--- config.mk ---
export PLATFORM = ihp-sg13g2
export DESIGN_NAME = countdown_timer_flat
export DESIGN_NICKNAME = d
export VERILOG_FILES = /design/src/rtl/countdown_timer_if.sv /design/src/rtl/countdown_timer.sv /design/src/flat_wrapper.sv
export SDC_FILE = /design/constraint.sdc
export NUM_CORES = 1
export LEC_CHECK = 0
export BUFFER_PORTS_ARGS = -buffer_cell sg13g2_buf_2
export CORE_AREA = 22 22 156 159
export CTS_CLUSTER_DIAMETER = 200
export DETAILED_ROUTE_END_ITERATION = 8
export DIE_AREA = 0 0 178 181
export GPL_TIMING_DRIVEN = 1
export PLACE_DENSITY_LB_ADDON = 0.2
export SYNTH_ARGS = -nofsm -noshare
export SYNTH_HDL_FRONTEND = slang
export SYNTH_SLANG_ARGS = --single-unit
export TNS_END_PERCENT = 50
--- constraint.sdc ---
create_clock -name clk -period 3.1 [get_ports clk]
set_clock_uncertainty 0.2 [all_clocks]
set_input_delay 0.62 -clock clk [delete_from_list [all_inputs] [get_ports clk]]
set_output_delay 0.62 -clock clk [all_outputs]
set_load 0.05 [all_outputs]
--- src/rtl/countdown_timer_if.sv ---
// Register-side and control-FSM-side signals of the countdown timer.
// The register block/FSM drives through master; the timer itself uses slave.
interface countdown_timer_if #(
  parameter int CNT_W = 16,
  parameter int PRE_W = 8
);
  logic             load;
  logic [CNT_W-1:0] period;
  logic [PRE_W-1:0] prescale;
  logic             run;
  logic             auto_reload;
  logic             trigger;
  logic             enable;
  logic             complete;
  logic [CNT_W-1:0] count;

  modport master (
    output load, period, prescale, run, auto_reload, trigger,
    input  enable, complete, count
  );

  modport slave (
    input  load, period, prescale, run, auto_reload, trigger,
    output enable, complete, count
  );
endinterface

--- src/rtl/countdown_timer.sv ---
// Programmable prescaled down-counter producing enable/complete for the timer
// control FSM; the FSM's trigger acknowledges expiry and may auto-reload.
module countdown_timer #(
  parameter int CNT_W = 16,
  parameter int PRE_W = 8
) (
  input  logic               clk,
  input  logic               reset,
  countdown_timer_if.slave   tmr_if
);

  typedef enum logic [1:0] {
    S_IDLE    = 2'd0,
    S_PAUSE   = 2'd1,
    S_RUN     = 2'd2,
    S_EXPIRED = 2'd3
  } state_t;

  localparam logic [CNT_W-1:0] CNT_ZERO = {CNT_W{1'b0}};
  localparam logic [CNT_W-1:0] CNT_ONE  = {{(CNT_W-1){1'b0}}, 1'b1};
  localparam logic [PRE_W-1:0] PRE_ZERO = {PRE_W{1'b0}};
  localparam logic [PRE_W-1:0] PRE_ONE  = {{(PRE_W-1){1'b0}}, 1'b1};

  state_t           r_state;
  logic [CNT_W-1:0] r_count;
  logic [CNT_W-1:0] r_reload;
  logic [PRE_W-1:0] r_pre_cnt;
  logic             r_enable;
  logic             r_complete;
  logic             w_tick;

  // >= rather than == so a prescale lowered mid-count cannot strand the divider
  assign w_tick = (r_pre_cnt >= tmr_if.prescale);

  // State, counters and registered enable/complete, all updated together
  always_ff @(posedge clk) begin
    if (reset) begin
      r_state    <= S_IDLE;
      r_count    <= CNT_ZERO;
      r_reload   <= CNT_ZERO;
      r_pre_cnt  <= PRE_ZERO;
      r_enable   <= 1'b0;
      r_complete <= 1'b0;
    end else if (tmr_if.load) begin
      r_reload   <= tmr_if.period;
      r_count    <= tmr_if.period;
      r_pre_cnt  <= PRE_ZERO;
      r_enable   <= 1'b0;
      r_complete <= 1'b0;
      r_state    <= (tmr_if.period == CNT_ZERO) ? S_IDLE : S_PAUSE;
    end else begin
      case (r_state)
        S_IDLE: begin
          r_enable   <= 1'b0;
          r_complete <= 1'b0;
        end
        S_PAUSE: begin
          if (tmr_if.run) begin
            r_state  <= S_RUN;
            r_enable <= 1'b1;
          end else begin
            r_enable <= 1'b0;
          end
          r_complete <= 1'b0;
        end
        S_RUN: begin
          if (!tmr_if.run) begin
            r_state  <= S_PAUSE;
            r_enable <= 1'b0;
          end else if (w_tick) begin
            r_pre_cnt <= PRE_ZERO;
            if (r_count <= CNT_ONE) begin
              // saturate at zero; the 1->0 step is the expiry
              r_count    <= CNT_ZERO;
              r_state    <= S_EXPIRED;
              r_enable   <= 1'b0;
              r_complete <= 1'b1;
            end else begin
              r_count <= r_count - CNT_ONE;
            end
          end else begin
            r_pre_cnt <= r_pre_cnt + PRE_ONE;
          end
        end
        S_EXPIRED: begin
          if (tmr_if.trigger) begin
            r_complete <= 1'b0;
            if (tmr_if.auto_reload) begin
              r_count  <= r_reload;
              r_state  <= tmr_if.run ? S_RUN : S_PAUSE;
              r_enable <= tmr_if.run;
            end else begin
              r_state  <= S_IDLE;
              r_enable <= 1'b0;
            end
          end else begin
            r_complete <= 1'b1;
            r_enable   <= 1'b0;
          end
        end
        default: begin
          r_state    <= S_IDLE;
          r_count    <= CNT_ZERO;
          r_pre_cnt  <= PRE_ZERO;
          r_enable   <= 1'b0;
          r_complete <= 1'b0;
        end
      endcase
    end
  end

  assign tmr_if.enable   = r_enable;
  assign tmr_if.complete = r_complete;
  assign tmr_if.count    = r_count;

endmodule
--- src/flat_wrapper.sv ---
// flat-port wrapper written by rule: the top's interface ports become plain ports
module countdown_timer_flat 
#(
  parameter int CNT_W = 16,
  parameter int PRE_W = 8
)
  (clk, reset, tmr_if_load, tmr_if_period, tmr_if_prescale, tmr_if_run, tmr_if_auto_reload, tmr_if_trigger, tmr_if_enable, tmr_if_complete, tmr_if_count);
  countdown_timer_if #(.CNT_W(CNT_W), .PRE_W(PRE_W)) tmr_if_i ();
  input  logic clk;
  input  logic reset;
  input wire logic [$bits(tmr_if_i.load)-1:0] tmr_if_load;
  input wire logic [$bits(tmr_if_i.period)-1:0] tmr_if_period;
  input wire logic [$bits(tmr_if_i.prescale)-1:0] tmr_if_prescale;
  input wire logic [$bits(tmr_if_i.run)-1:0] tmr_if_run;
  input wire logic [$bits(tmr_if_i.auto_reload)-1:0] tmr_if_auto_reload;
  input wire logic [$bits(tmr_if_i.trigger)-1:0] tmr_if_trigger;
  output wire logic [$bits(tmr_if_i.enable)-1:0] tmr_if_enable;
  output wire logic [$bits(tmr_if_i.complete)-1:0] tmr_if_complete;
  output wire logic [$bits(tmr_if_i.count)-1:0] tmr_if_count;
  assign tmr_if_i.load = tmr_if_load;
  assign tmr_if_i.period = tmr_if_period;
  assign tmr_if_i.prescale = tmr_if_prescale;
  assign tmr_if_i.run = tmr_if_run;
  assign tmr_if_i.auto_reload = tmr_if_auto_reload;
  assign tmr_if_i.trigger = tmr_if_trigger;
  assign tmr_if_enable = tmr_if_i.enable;
  assign tmr_if_complete = tmr_if_i.complete;
  assign tmr_if_count = tmr_if_i.count;
  countdown_timer #(.CNT_W(CNT_W), .PRE_W(PRE_W)) u_core (.clk(clk), .reset(reset), .tmr_if(tmr_if_i));
endmodule
--- ihp-sg13g2_excerpts/config.mk ---
# From ihp-sg13g2/config.mk (excerpt)
# The design's config.mk overrides what is set with ?=.
export DONT_USE_CELLS += \
sg13g2_lgcp_1 \
sg13g2_sighold \
sg13g2_slgcp_1 \
sg13g2_dfrbp_2
export CORE_MARGIN ?= 17.5
export PLACE_DENSITY ?= 0.65
export MIN_ROUTING_LAYER    ?= Metal2
export MAX_ROUTING_LAYER    ?= Metal5
--- ihp-sg13g2_excerpts/tech.lef ---
# From ihp-sg13g2/lef/sg13g2_tech.lef (excerpt)
LAYER Metal2
  TYPE ROUTING ;
  DIRECTION VERTICAL ;
  PITCH 0.48 ;
  WIDTH 0.20 ;
END Metal2
LAYER Metal3
  TYPE ROUTING ;
  DIRECTION HORIZONTAL ;
  PITCH 0.42 ;
  WIDTH 0.20 ;
END Metal3
LAYER Metal4
  TYPE ROUTING ;
  DIRECTION VERTICAL ;
  PITCH 0.48 ;
  WIDTH 0.20 ;
END Metal4
LAYER Metal5
  TYPE ROUTING ;
  DIRECTION HORIZONTAL ;
  PITCH 0.42 ;
  WIDTH 0.20 ;
END Metal5
# From ihp-sg13g2/lef/sg13g2_stdcell.lef (excerpt)
SITE CoreSite
  CLASS CORE ;
  SIZE 0.48 BY 3.78 ;
END CoreSite
--- ihp-sg13g2_excerpts/setRC.tcl ---
# From ihp-sg13g2/setRC.tcl (excerpt)
# Resistance in kohm and capacitance in pF, per um of wire. Final timing uses extracted values instead.
set_layer_rc -layer Metal2 -resistance 2.53519E-03 -capacitance 1.69121E-04
set_layer_rc -layer Metal3 -resistance 1.54329E-03 -capacitance 1.82832E-04
set_layer_rc -layer Metal4 -resistance 6.31424E-04 -capacitance 1.66454E-04
set_layer_rc -layer Metal5 -resistance 6.84051E-04 -capacitance 8.57431E-05
set_wire_rc -signal -resistance 2.07259E-03 -capacitance 1.73072E-04
set_wire_rc -clock -resistance 2.48603E-03 -capacitance 1.44812E-04
--- ihp-sg13g2_excerpts/cells.lib ---
/* Parts of the Liberty data used for synthesis and timing (excerpt, values as in the source).
   Cells: for some kinds of gate, the type with the most total area after synthesis (run 1). It also
   covers part of the worst setup path after synthesis (run 1). Delay tables are given for some arcs
   of that path. Of an arc's conditions, only those that set its delay on the path are kept. Other
   cells, attributes and tables are omitted. */
/* ihp-sg13g2/lib/sg13g2_stdcell_typ_1p20V_25C.lib */
library (sg13g2_stdcell_typ_1p20V_25C) {
  delay_model : table_lookup;
  capacitive_load_unit (1,pf);
  leakage_power_unit : "1pW";
  time_unit : "1ns";
  voltage_unit : "1V";
  nom_temperature : 25;
  nom_voltage : 1.2;
  operating_conditions (sg13g2_stdcell_typ_1p20V_25C) {
    process : 1;
    temperature : 25;
    voltage : 1.2;
  }
  lu_table_template (TIMING_DELAY_7x7ds1) {
    variable_1 : input_net_transition;
    variable_2 : total_output_net_capacitance;
  }
  cell (sg13g2_a21oi_1) {
    area : 9.072;
    cell_leakage_power : 114.477;
    pin (Y) {
      direction : "output";
      function : "!((A1*A2)+B1)";
    }
    pin (A1) {
      direction : "input";
      capacitance : 0.00301392;
    }
    pin (A2) {
      direction : "input";
      capacitance : 0.00304949;
    }
    pin (B1) {
      direction : "input";
      capacitance : 0.00287829;
    }
  }
  cell (sg13g2_a221oi_1) {
    area : 14.5152;
    pin (Y) {
      direction : "output";
      function : "!((A1*A2)+(B1*B2)+C1)";
      timing () {
        related_pin : "A1";
        timing_sense : negative_unate;
        timing_type : combinational;
        when : "(A2 * !B1 * !B2 * !C1)";
        cell_fall (TIMING_DELAY_7x7ds1) {
          index_1 ("0.0186, 0.0966, 0.174, 0.3294, 0.6408, 1.263, 2.5074");
          index_2 ("0.001, 0.0234, 0.039, 0.0648, 0.108, 0.18, 0.3");
          values ( \
            "0.0513112, 0.151401, 0.216943, 0.323935, 0.502083, 0.797444, 1.28912", \
            "0.0874307, 0.193523, 0.25923, 0.36619, 0.54412, 0.839857, 1.33134", \
            "0.111719, 0.232021, 0.300224, 0.408135, 0.586031, 0.881494, 1.37388", \
            "0.147314, 0.294523, 0.372509, 0.488092, 0.669152, 0.964636, 1.45568", \
            "0.197578, 0.389442, 0.485829, 0.623048, 0.824796, 1.13196, 1.62447", \
            "0.264848, 0.524419, 0.650969, 0.827479, 1.07415, 1.42764, 1.95458", \
            "0.351872, 0.70733, 0.880998, 1.11602, 1.44133, 1.88687, 2.51316" \
          );
        }
      }
    }
    pin (A1) {
      direction : "input";
      capacitance : 0.00296655;
    }
    pin (A2) {
      direction : "input";
      capacitance : 0.00300247;
    }
    pin (B1) {
      direction : "input";
      capacitance : 0.00292453;
    }
    pin (B2) {
      direction : "input";
      capacitance : 0.00302059;
    }
    pin (C1) {
      direction : "input";
      capacitance : 0.0028559;
    }
  }
  cell (sg13g2_dfrbpq_1) {
    area : 48.9888;
    cell_leakage_power : 510.516;
    pin (Q) {
      direction : "output";
      function : "IQ";
    }
    pin (CLK) {
      direction : "input";
      capacitance : 0.00276968;
    }
    pin (D) {
      direction : "input";
      capacitance : 0.00141962;
    }
    pin (RESET_B) {
      direction : "input";
      capacitance : 0.00508666;
    }
    ff (IQ,IQN) {
      clear : "RESET_B'";
      clocked_on : "CLK";
      next_state : "D";
    }
  }
  cell (sg13g2_nand2_1) {
    area : 7.2576;
    cell_leakage_power : 81.2456;
    pin (Y) {
      direction : "output";
      function : "!(A*B)";
    }
    pin (A) {
      direction : "input";
      capacitance : 0.00288593;
    }
    pin (B) {
      direction : "input";
      capacitance : 0.00297812;
    }
  }
  cell (sg13g2_nor2_1) {
    area : 7.2576;
    cell_leakage_power : 82.9235;
    pin (Y) {
      direction : "output";
      function : "!(A+B)";
    }
    pin (A) {
      direction : "input";
      capacitance : 0.00304068;
    }
    pin (B) {
      direction : "input";
      capacitance : 0.00291906;
    }
  }
  cell (sg13g2_nor3_1) {
    area : 9.072;
    pin (Y) {
      direction : "output";
      function : "!(A+B+C)";
      timing () {
        related_pin : "A";
        timing_sense : negative_unate;
        timing_type : combinational;
        cell_fall (TIMING_DELAY_7x7ds1) {
          index_1 ("0.0186, 0.0966, 0.174, 0.3294, 0.6408, 1.263, 2.5074");
          index_2 ("0.001, 0.0234, 0.039, 0.0648, 0.108, 0.18, 0.3");
          values ( \
            "0.0278029, 0.0786997, 0.112268, 0.167292, 0.258999, 0.411497, 0.665395", \
            "0.0590057, 0.125673, 0.161481, 0.217407, 0.309087, 0.461483, 0.715203", \
            "0.0774816, 0.161785, 0.203353, 0.263944, 0.358093, 0.510699, 0.764345", \
            "0.102843, 0.216692, 0.26917, 0.342482, 0.448096, 0.60715, 0.861856", \
            "0.136892, 0.296937, 0.368279, 0.46441, 0.595926, 0.780998, 1.05418", \
            "0.17963, 0.408639, 0.510187, 0.642554, 0.821055, 1.05737, 1.38524", \
            "0.229591, 0.550907, 0.699447, 0.892119, 1.14014, 1.46802, 1.89721" \
          );
        }
      }
    }
    pin (A) {
      direction : "input";
      capacitance : 0.00301098;
    }
    pin (B) {
      direction : "input";
      capacitance : 0.00302226;
    }
    pin (C) {
      direction : "input";
      capacitance : 0.00289876;
    }
  }
  cell (sg13g2_o21ai_1) {
    area : 9.072;
    cell_leakage_power : 126.64;
    pin (Y) {
      direction : "output";
      function : "!((A1+A2)*B1)";
    }
    pin (A1) {
      direction : "input";
      capacitance : 0.00337155;
    }
    pin (A2) {
      direction : "input";
      capacitance : 0.0033406;
    }
    pin (B1) {
      direction : "input";
      capacitance : 0.00320963;
    }
  }
}
# == Yosys cells after proc, flatten, opt, wreduce, memory -nomap -nowiden ==
# Index checks and enable logic that the tools add are counted.
# totals
ram_bits,0
reg_bits,44
word_cells,66
out_inout_bits,18
mem_bits_ro,0
memories,0
in_bits,30
latchBits,0
# classes
bitwise,0
div,0
multipliers,0
addsub,2
eq_ne,15
reduce_logical,11
muxes,30
shift,0
n_lt_le_gt_ge,2
# op_table
cell,count
16-bit 2-to-1 mux,6
16-bit one-hot mux with 2 select lines,1
"16-bit by 1-bit <= comparator with 1-bit output, second input constant",1
16-bit logical NOT,1
2-bit 2-to-1 mux,8
"16-bit by 1-bit subtractor with 16-bit output, second input constant",1
"3-bit inequality test, second input constant",4
1-bit 2-to-1 mux,11
5-bit AND reduction,2
"3-bit by 2-bit inequality test with 1-bit output, second input constant",3
"8-bit by 1-bit adder with 8-bit output, second input constant",1
8-bit greater-or-equal comparator,1
8-bit 2-to-1 mux,1
"4-bit by 3-bit inequality test with 1-bit output, second input constant",2
2-bit one-hot mux with 3 select lines,1
"2-bit equality test, second input constant",2
"2-bit by 1-bit inequality test with 1-bit output, second input constant",2
1-bit one-hot mux with 4 select lines,1
2-bit AND reduction,2
4-bit nonzero test,1
2-bit OR reduction,2
1-bit one-hot mux with 3 select lines,1
3-bit AND reduction,1
3-bit nonzero test,1
other kinds (3),3

# == Longest topological paths before layout ==
# Gate-level depths: netlist (run 1).
# logic_depth
word_depth,6
mapped_depth,9
depth_no_buf,7

# == Worst setup path before layout (run 1) ==
# No wires, ideal clock.
# synth_path
path_kind,input to register
startpoint,in tmr_if_prescale[0]
endpoint,reg u_core.r_count[9] (netlist: u_core.tmr_if.count[9])
setup_ns,0.119
required_time_ns,2.781
arrival_time_ns,1.487
stages,8
setup_slack_ns,1.294
n_path_buf,1
cell_sequence,nor2b_1 a221oi_1 nor4_1 nand2b_2 a21o_1 buf_4 nor3_1 or2_1
# synth_via
elab_chain_cells,3
# synth_rtl
item,line_no,rtl
from (decl),flat_wrapper.sv:13,input wire logic [$bits(tmr_if_i.prescale)-1:0] tmr_if_prescale;
8-bit greater-or-equal comparator,countdown_timer.sv:33,assign w_tick = (r_pre_cnt >= tmr_if.prescale);
3-bit by 2-bit inequality test with 1-bit output (no line),-,
5-bit AND reduction (no line),-,
to (signal assigned),countdown_timer.sv:46,r_count <= tmr_if.period;
to (signal assigned),countdown_timer.sv:79,r_count <= r_count - CNT_ONE;
to (signal assigned),countdown_timer.sv:89,r_count <= r_reload;
to (decl),countdown_timer.sv:25,logic [CNT_W-1:0] r_count;
# Every way passes these cells.
# A chain may end at the register's enable or synchronous reset.

# == Worst setup path after layout (run 1) ==
# layout_path
startpoint,in tmr_if_prescale[0]
endpoint,reg u_core.r_count[15] (netlist: u_core.tmr_if.count[15])
# The elaborated chain is that of the path after synthesis.

# == Cells and area after synthesis (run 1), for the excerpt's cell types ==
# synth_cell_usage
cell_type,count,total_area_um2
dfrbpq_1,44,2155.5
nand2_1,67,486.3
a21oi_1,34,308.4
o21ai_1,22,199.6
nor2_1,24,174.2
a221oi_1,9,130.6
nor3_1,10,90.7
other types (28),155,1723.5
all cells,365,5268.8

# == Worst setup path after synthesis (run 1), arc by arc ==
# No wires, ideal clock.
# synth_launch
path_kind,input to register
port_arrival_ns,0.6200
# synth_path_arcs
cell_type,arc,edge_in_out,in_slew_ns,load_pF,cell_delay_ns,t_out_ns
nor2b_1,B_N to Y,rise to rise,0.0000,0.0059,0.0925,0.7125
a221oi_1,A1 to Y,rise to fall,0.0740,0.0030,0.0864,0.7989
nor4_1,A to Y,fall to rise,0.0737,0.0058,0.1905,0.9894
nand2b_2,A_N to Y,rise to rise,0.1597,0.0202,0.1584,1.1478
a21o_1,A1 to X,rise to rise,0.0622,0.0039,0.1098,1.2576
buf_4,A to X,rise to rise,0.0325,0.0226,0.0960,1.3536
nor3_1,A to Y,rise to fall,0.0401,0.0022,0.0395,1.3930
or2_1,B to X,fall to fall,0.0341,0.0014,0.0936,1.4867
# synth_path_end
arrival_time_ns,1.4867
required_time_ns,2.7809
setup_slack_ns,1.2942

==> run_results.csv, run 1 <==
group,metric,value,unit
critical_path,cp.required,3020,ps
detailed_routing,drtIter0Drc,72,
critical_path,critical_path_class,"primary input to flop",
place,dp_slack,799,ps
critical_path,reg2reg_slack,1250,ps
min_path,holdPathStages,2,
cells_and_area,n_antenna_cell,0,
min_path,hp-class,"flop to flop",
detailed_routing,routed_wl,12000,µm
logic_synthesis,ys_top_cells_by_area,"dfrbpq_1 41%, nand2_1 9.2%, a21oi_1 5.9%, nand3b_1 4.1%, o21ai_1 3.8%",
logic_synthesis,yosysTopAreaCellShare,40.9,%
sta,max_freq,486,MHz
logic_synthesis,synth_area_leader_cell,"dfrbpq_1",
clocking,cts_max_level,3,
cells_and_area,fill_cells,1243,
critical_path,r2r_cells,9,
critical_path,crit_arrival,1980,ps
floorplan,row_count,36,
floorplan,die_h,181,µm
floorplan,dieWidth,178,µm
sta,post-route-min-period,2060,ps
detailed_routing,dr.pass1.iters,4,
pwr,vdd_drop_max,2.07,mV
pwr,power.net_switching,266,µW
floorplan,n_tap_cell,0,
outcome,status,"complete, no violations",
floorplan,design.core.area,0.0182,mm²
floorplan,start_util,28.9,%
pwr,leakage,0.773,µW
critical_path,cp.depth,10,
sta,period_share,66.4,%
clocking,ctsResizeCount,0,
place,routabilityCongestion,0.494,
pwr,power.share.combinational,13.9,%
logic_synthesis,yosys.cell_types.count,35,
clocking,cts_tree,"done",
clocking,root_buffer,"buf_4",
clocking,clk_path_buf_depth,2,
critical_path,slowest_stage,"nor4_1",
logic_synthesis,ys_seq_area_share,40.9,%
floorplan,die_area,0.0322,mm²
logic_synthesis,yosys_warnings,1,
sta,worst_slack,1040,ps
critical_path,crit_path_max_fanout,8,
logic_synthesis,synthFlopType,"dfrbpq_1",
sta,worst_slew_pin_slew,401,ps
pwr,switching_share,21.5,%
cells_and_area,fin_nets,499,
clocking,cts_hold_buffers,0,
sta,setup_violations,0,
critical_path,path_cells,"buf_2 > nor2b_1 > a221oi_1 > nor4_1 > nand2b_2 > a21oi_2 > buf_1 > buf_1 > nand3b_1 > nand3_1",
global_route,antenna_found_initial,0,
global_route,grt_usage,5.19,%
logic_synthesis,syn-cell-area,0.00527,mm²
sta,maxSlewViolCount,0,
detailed_routing,wire_per_inst,25.6,µm
pwr,seq_power_share,65.5,%
logic_synthesis,ys_seq_elements,44,
global_route,grt_pass1_vias,2914,
logic_synthesis,yosys-top-cells-count,"67 x nand2_1, 44 x dfrbpq_1, 34 x a21oi_1, 24 x nor2_1, 22 x o21ai_1",
clocking,post-cts-setup-buffers,0,
critical_path,critPathCaptureType,"flop",
critical_path,path_delay_family,"simple AND/OR/NAND/NOR gates",
detailed_routing,via_per_inst,5.81,
clocking,clkTransAtPathRegs,50,ps
cells_and_area,drive_gt1_share,13.8,%
sta,finalHoldViolCount,0,
critical_path,path_buf_inv,3,
detailed_routing,final_antenna_net_count,0,
clocking,clk_latency,230,ps
sta,rsz0062_at_grt,"no",
clocking,cts_buffers,9,
detailed_routing,vias,2735,
logic_synthesis,synth.avg_cell_area,14.4,µm²
clocking,clock_sinks,44,
critical_path,max_stage_delay,230,ps
sta,drv_fanout,0,
critical_path,cpMostUsedCell,"buf_1",
floorplan,pin_count,48,
run,drv_cap,0,
detailed_routing,drc_errors,0,
critical_path,start_kind,"primary input",
pwr,p_int,970,µW
pwr,p_per_area,203,mW/mm²
cells_and_area,synthToLayoutAreaGrowth,15.4,%
global_route,grt_pass1_wl,18900,µm
sta,fin_setup_tns,0,ps
sta,slew_headroom,84.0,%
pwr,clkPwrFrac,20.6,%
global_route,grt_max_degree,9,
place,portBuffers,47,
logic_synthesis,netlist_instances,365,
global_route,grt.overflow.total,0,
logic_synthesis,yosysMostFrequentCell,"nand2_1",
place,dp_hpwl,9520,µm
state kept, by name, summed over array words and instances, names as in the netlist:
register                flops
u_core.r_reload            16
u_core.tmr_if.count        16
u_core.r_pre_cnt            8
u_core.r_state              2
u_core.tmr_if.complete      1
u_core.tmr_if.enable        1
area by class of cell:
class | instances | area (µm²) | area share [%]
multi-input combinational | 292 | 2820 | 46.4
timing repair buffer | 68 | 579 | 9.52
inverter | 10 | 54.4 | 0.896
clock inverter | 4 | 21.8 | 0.358
sequential | 44 | 2160 | 35.5
clock buffer | 9 | 131 | 2.15
tie | 44 | 319 | 5.25
metrics by stage:
stage / hold WS (ps) / area (µm²) / util [%] / total power, µW / std cells
global placement: 91.5 / 5930 / 32.5 / 992 / 458
CTS: 107 / 6080 / 33.4 / 1250 / 471
finish: 107 / 6080 / 33.4 / 1240 / 471
global route: 128 / 6080 / 33.4 / 1290 / 471
floorplan: 77.7 / 5580 / - / 938 / 408
detailed placement: 91.9 / 5930 / 32.5 / 992 / 458
power groups by stage:
stage	logic, µW	clock network, µW	registers, µW
floorplan	104	0	834
global placement	172	0	820
detailed placement	172	0	820
CTS	173	267	809
global route	191	288	810
finish	172	255	809
tightest hold or removal path, delay by kind of cell, from the launching register on:
family           cells  cell delay (ps)
AO/OA/AOI/OAI        1               50
AND/OR/NAND/NOR      1               40
flip-flops           1              190
layout by cell type, fill, tap and decap left out, drive strengths merged:
cell,n
a221oi,9
nor4,7
nand2b,19
and4,1
nand4,5
a21oi,36
a22oi,6
or4,2
buf,77
and2,3
mux2,2
nor3,12
nand3,21
nor2b,12
nand3b,17
inv,14
and3,1
or2,5
dfrbpq,44
nand2,67
nor2,25
tiehi,44
xor2,6
xnor2,7
o21ai,22
a21o,7
logic make-up after synthesis:
family	Yosys count	synth area share, %
and+or+nand+nor	197	33.6
DFF	44	40.9
muxes	2	0.723
xor gates and xnor gates	13	3.58
buffers and inverters	28	5.48
AOI/OAI and AO/OA	80	15.6
other	1	0.138
path summary, 6_finish.rpt:
path	startpoint	to
max	tmr_if_prescale[0]	u_core.tmr_if.count[15]$_SDFFE_PP0P_
min	u_core.tmr_if.enable$_SDFFE_PP0P_	u_core.tmr_if.enable$_SDFFE_PP0P_
max reg2reg	u_core.r_pre_cnt[1]$_SDFFE_PP0P_	u_core.tmr_if.count[15]$_SDFFE_PP0P_
min reg2reg	u_core.tmr_if.enable$_SDFFE_PP0P_	u_core.tmr_if.enable$_SDFFE_PP0P_
per-layer routing:
layer / track usage, % / routed length, µm / vias up / part of all wire, %
Metal1: - / - / 1473 / -
Metal2: 12.3 / 6080 / 1241 / 50
Metal3: 8.81 / 5820 / 21 / 48
Metal4: 0 / 141 / 0 / 1.2
Metal5: 0 / 0 / - / 0
No activity file was read; power rests on OpenSTA's default activity.
==> inputs of run 2 (changes only) <==
Clock period 3.1 ns to 1.88 ns, I/O delays scaled along.
==> run_results.csv, run 2 (same netlist as run 1, synthesis figures left out) <==
group,metric,value,unit
clocking,root_buffer,"buf_4",
place,routabilityCongestion,0.496,
floorplan,dieWidth,178,µm
critical_path,start_kind,"flop",
cells_and_area,n_antenna_cell,0,
floorplan,pin_count,48,
cells_and_area,mostFrequentLayoutCell,"nand2_1",
clocking,clk_latency,240,ps
min_path,hp-start,"u_core.tmr_if.enable$_SDFFE_PP0P_",
detailed_routing,dr.pass1.iters,4,
global_route,grt_pass1_wl,19300,µm
pwr,power.net_switching,438,µW
pwr,switching_share,21.4,%
pwr,p_per_area,329,mW/mm²
global_route,antenna_found_initial,0,
clocking,cts_tree,"done",
critical_path,crit_path_max_fanout,8,
sta,post-route-min-period,1700,ps
global_route,grt_pass1_vias,3007,
place,dp_hpwl,9910,µm
critical_path,critPathCaptureType,"flop",
cells_and_area,drive_gt1_share,14.8,%
critical_path,regToRegStartpoint,"u_core.tmr_if.count[1]$_SDFFE_PP0P_",
detailed_routing,vias,2832,
critical_path,crit_arrival,1600,ps
detailed_routing,final_antenna_net_count,0,
cells_and_area,fill_cells,1235,
cells_and_area,synthToLayoutAreaGrowth,18.2,%
global_route,grt.overflow.total,0,
pwr,leakage,0.764,µW
sta,worst_slew_pin_slew,263,ps
clocking,cts_max_level,3,
floorplan,row_count,36,
detailed_routing,wire_per_inst,25.4,µm
min_path,hp-class,"flop to flop",
detailed_routing,routed_wl,12400,µm
cells_and_area,fin_nets,515,
sta,maxSlewViolCount,0,
cells_and_area,multi_input_area,0.00282,mm²
clocking,clock_sinks,44,
critical_path,critPathLaunch,"u_core.tmr_if.count[1]$_SDFFE_PP0P_",
place,portBuffers,47,
clocking,cts_buffers,9,
detailed_routing,top_layer,"Metal4",
cells_and_area,fin_util,34.2,%
sta,max_freq,590,MHz
sta,rsz0062_at_grt,"no",
sta,slew_headroom,89.5,%
floorplan,design.core.area,0.0182,mm²
detailed_routing,drtIter0Drc,78,
detailed_routing,dr_wl_metal3,5980,µm
clocking,clk_path_buf_depth,2,
detailed_routing,routed-wl-metal4,101,µm
floorplan,die_area,0.0322,mm²
pwr,vdd_drop_max,11.8,mV
clocking,ctsResizeCount,0,
detailed_routing,drt-metal2-wl,6280,µm
clocking,cts_hold_buffers,0,
pwr,p_int,1610,µW
sta,period_share,90.2,%
critical_path,cp.required,1790,ps
run,drv_cap,0,
cells_and_area,ff_latch_area,0.00216,mm²
cells_and_area,stdcell_area,0.00623,mm²
global_route,grt_max_degree,9,
cells_and_area,final_cell_mix,"67 x nand2_1, 52 x buf_2, 44 x dfrbpq_1, 44 x tiehi, 34 x a21oi_1",
pwr,clkPwrFrac,20.3,%
pwr,power.share.combinational,14.6,%
sta,fin_setup_tns,0,ps
detailed_routing,drc_errors,0,
sta,drv_fanout,0,
clocking,post-cts-setup-buffers,0,
clocking,clkTransAtPathRegs,50,ps
place,dpl_cell_area,0.00607,mm²
floorplan,die_h,181,µm
floorplan,start_util,28.9,%
sta,finalHoldViolCount,0,
global_route,grt_usage,5.31,%
pwr,seq_power_share,65.1,%
floorplan,n_tap_cell,0,
sta,setup_violations,0,
outcome,status,"complete, no violations",
critical_path,critical_path_class,"flop to flop",
detailed_routing,via_per_inst,5.82,
==> run 2: changes by cell type in the layout (fill, tap and decap cells not counted), sizes merged <==
| cell | change |
|---|---|
| buf | +16 |
==> run 2: final timing paths <==
kind | end | slack [ps] | depth (start not counted)
max | u_core.tmr_if.count[6]$_SDFFE_PP0P_ | 180 | 7
min | u_core.tmr_if.enable$_SDFFE_PP0P_ | 100 | 2
max reg2reg | u_core.tmr_if.count[6]$_SDFFE_PP0P_ | 180 | 7
min reg2reg | u_core.tmr_if.enable$_SDFFE_PP0P_ | 100 | 2
==> run 2: through the flow <==
stage	std cells	hold slack [ps]	setup WS (ps)	power, µW
2_1_floorplan	408	77.7	318	1550
3_3_place_gp	474	90.4	15.6	1650
3_5_place_dp	474	91.4	23.9	1650
4_1_cts	487	107	203	2060
5_1_grt	487	108	66.2	2130
6_report	487	99.2	184	2050
==> run 2: power groups by stage <==
stage | registers (µW) | logic [µW] | clock network [µW]
floorplan | 1380 | 171 | 0
global placement | 1350 | 297 | 0
detailed placement | 1350 | 298 | 0
CTS | 1330 | 299 | 433
global route | 1330 | 330 | 466
finish | 1330 | 299 | 415
==> run 2: metal layers <==
layer,global-route usage [%],vias up
Metal1,-,1504
Metal2,12.5,1296
Metal3,9.08,32
Metal4,0,0
Metal5,0,-
==> run 2: cell type report <==
type                    count  area share [%]
tie cells                  44            5.13
repair buffers             84            11.7
clock inverters             4           0.350
multi-input cells         292            45.3
inverters                  10           0.874
flip-flops and latches     44            34.6
clock buffers               9            2.10
==> run 2: worst max-delay path, cell delays in order, from the launching register on <==
cell	delay, ps
dfrbpq_1	260
or4_1	250
nor3_2	180
a21oi_2	210
buf_4	140
a221oi_1	140
nand3b_1	110
nand3_1	70
==> inputs of run 3 (changes only) <==
Settings changed: CORE_AREA 22 22 156 159 to 22 22 138 141, DIE_AREA 0 0 178 181 to 0 0 160 163.
Clock period 1.88 ns to 1.4 ns, I/O delays scaled along.
==> run_results.csv, run 3 (same netlist as run 1, synthesis figures left out) <==
group,metric,value,unit
outcome,status,"finished, violations left",
outcome,violations,"setup timing",
place,dp_cells,551,
cells_and_area,mostFrequentLayoutCell,"buf_1",
clocking,clkTransAtPathRegs,50,ps
pwr,vdd_drop_max,5.61,mV
sta,drv_fanout,0,
cells_and_area,fin_nets,597,
detailed_routing,drt-metal2-wl,6370,µm
critical_path,slowest_stage,"dfrbpq_2",
pwr,total_power,2850,µW
sta,worst_slew_pin_slew,204,ps
sta,post-route-min-period,1490,ps
pwr,seq_power_share,62.5,%
sta,worst_slack,-91.0,ps
critical_path,path_delay_family,"simple AND/OR/NAND/NOR gates",
sta,max_freq,671,MHz
detailed_routing,routed-wl-metal4,290,µm
global_route,antenna_found_initial,0,
sta,finalHoldViolCount,0,
clocking,clk_latency,240,ps
detailed_routing,dr_wl_metal3,5330,µm
critical_path,path_buf_inv,2,
min_path,hp-class,"primary input to flop",
place,dp_hpwl,9820,µm
sta,setup_violations,15,
detailed_routing,drc_errors,0,
critical_path,path_cells,"nor4_2 > buf_2 > and3_2 > a21oi_2 > buf_4 > a221oi_1 > nand3b_1 > o21ai_1",
clocking,cts_buffers,9,
floorplan,dieWidth,160,µm
critical_path,critPathCaptureType,"flop",
floorplan,start_util,38.9,%
cells_and_area,fin_util,52.3,%
critical_path,critical_path_class,"flop to flop",
floorplan,n_tap_cell,0,
critical_path,start_kind,"flop",
clocking,cts_tree,"done",
place,routabilityCongestion,0.507,
clocking,clk_path_buf_depth,2,
cells_and_area,synthToLayoutAreaGrowth,34.7,%
global_route,grt_max_degree,9,
clocking,cts_max_level,3,
cells_and_area,drive_gt1_share,20.3,%
pwr,power.net_switching,602,µW
pwr,power.share.combinational,17.1,%
detailed_routing,final_antenna_net_count,0,
detailed_routing,routed_wl,12000,µm
floorplan,die_area,0.0261,mm²
floorplan,design.core.area,0.0136,mm²
pwr,p_per_area,402,mW/mm²
floorplan,die_h,163,µm
detailed_routing,wire_per_inst,21.0,µm
global_route,grt_usage,6.48,%
detailed_routing,vias,3025,
critical_path,max_stage_delay,190,ps
sta,fin_setup_tns,-677,ps
pwr,switching_share,21.1,%
sta,slew_headroom,91.9,%
cells_and_area,final_cell_mix,"97 x buf_1, 67 x nand2_1, 62 x buf_2, 44 x tiehi, 33 x a21oi_1",
critical_path,cp.required,1320,ps
clocking,clock_sinks,44,
sta,maxSlewViolCount,0,
pwr,p_int,2250,µW
pwr,clkPwrFrac,20.4,%
floorplan,row_count,31,
cells_and_area,fill_cells,841,
sta,rsz0062_at_grt,"yes",
cells_and_area,ff_latch_area,0.00218,mm²
place,portBuffers,47,
global_route,grt_pass1_vias,3170,
critical_path,crit_path_max_fanout,6,
critical_path,crit_arrival,1410,ps
run,drv_cap,0,
floorplan,pin_count,48,
clocking,root_buffer,"buf_4",
cells_and_area,fin_cells,572,
cells_and_area,multi_input_area,0.00289,mm²
detailed_routing,dr.pass1.iters,4,
pwr,leakage,0.426,µW
detailed_routing,via_per_inst,5.29,
global_route,grt_pass1_wl,19200,µm
global_route,grt.overflow.total,0,
sta,period_share,107,%
detailed_routing,drtIter0Drc,131,
cells_and_area,n_antenna_cell,0,
## run 3: cell count changes in the layout (fill, tap and decap cells not counted), moves of 2 or more
cell	previous run	this run
buf_1	30	97
buf_2	52	62
buf_4	10	12
buf_8	1	6
dfrbpq_1	44	28
dfrbpq_2	0	16
nor3_1	10	8
nor3_2	2	4
nor4_1	5	1
nor4_2	2	6
## run 3: through the flow
step	setup slack [ps]	cell area, µm²	hold WS [ps]
4_1_cts	-74.5	7040	27.0
5_1_grt	-183	7100	18.3
3_3_place_gp	-317	6710	91.2
3_5_place_dp	-385	6710	95.1
2_1_floorplan	-54.4	5630	77.7
6_report	-91.0	7100	42.9
## run 3: area by class of cell
cell class              instances  area share, %
multi-input cells             292           40.7
flip-flops and latches         44           30.8
repair buffers                166           20.8
tie cells                      44           4.50
clock buffers                  12           2.15
inverters                      10          0.767
clock inverters                 4          0.307
## run 3: worst min-delay path, stage by stage
cell     delay [ps]
buf_2            70
nand2_1          40
a21oi_1          50
## run 3: power by group through the flow
stage / Combinational, µW / Clock, µW / Sequential [µW]
after detailed placement: 461 / 0 / 1800
final: 487 / 581 / 1780
after global placement: 456 / 0 / 1800
after CTS: 475 / 606 / 1780
after global routing: 537 / 660 / 1780
after floorplan: 233 / 0 / 1850
## run 3: path summary, 6_finish.rpt
check	slack, ps	startpoint	cells after the start	end
worst min register to register	100	u_core.tmr_if.enable$_SDFFE_PP0P_	2	u_core.tmr_if.enable$_SDFFE_PP0P_
worst max register to register	-90	u_core.tmr_if.count[7]$_SDFFE_PP0P_	8	u_core.tmr_if.count[11]$_SDFFE_PP0P_
worst min-delay path	40	tmr_if_period[5]	3	u_core.r_reload[5]$_SDFFE_PP0P_
worst max-delay path	-90	u_core.tmr_if.count[7]$_SDFFE_PP0P_	8	u_core.tmr_if.count[11]$_SDFFE_PP0P_
## run 3: routing by layer
| metal | vias to the layer above | global-route usage [%] | share of wire (%) |
|---|---|---|---|
| Metal3 | 43 | 10.1 | 44 |
| Metal5 | - | 0 | 0 |
| Metal4 | 0 | 0.0712 | 2.4 |
| Metal2 | 1301 | 16.6 | 53 |
| Metal1 | 1681 | - | - |
## run 3: repair_timing
| action | in CTS | in global routing |
|---|---|---|
| setup endpoints to repair | 26 | 27 |
| pin swaps | 15 | 13 |
| resized for setup | 14 | 8 |
| hold buffers | 0 | 0 |
| setup buffers | 5 | 4 |
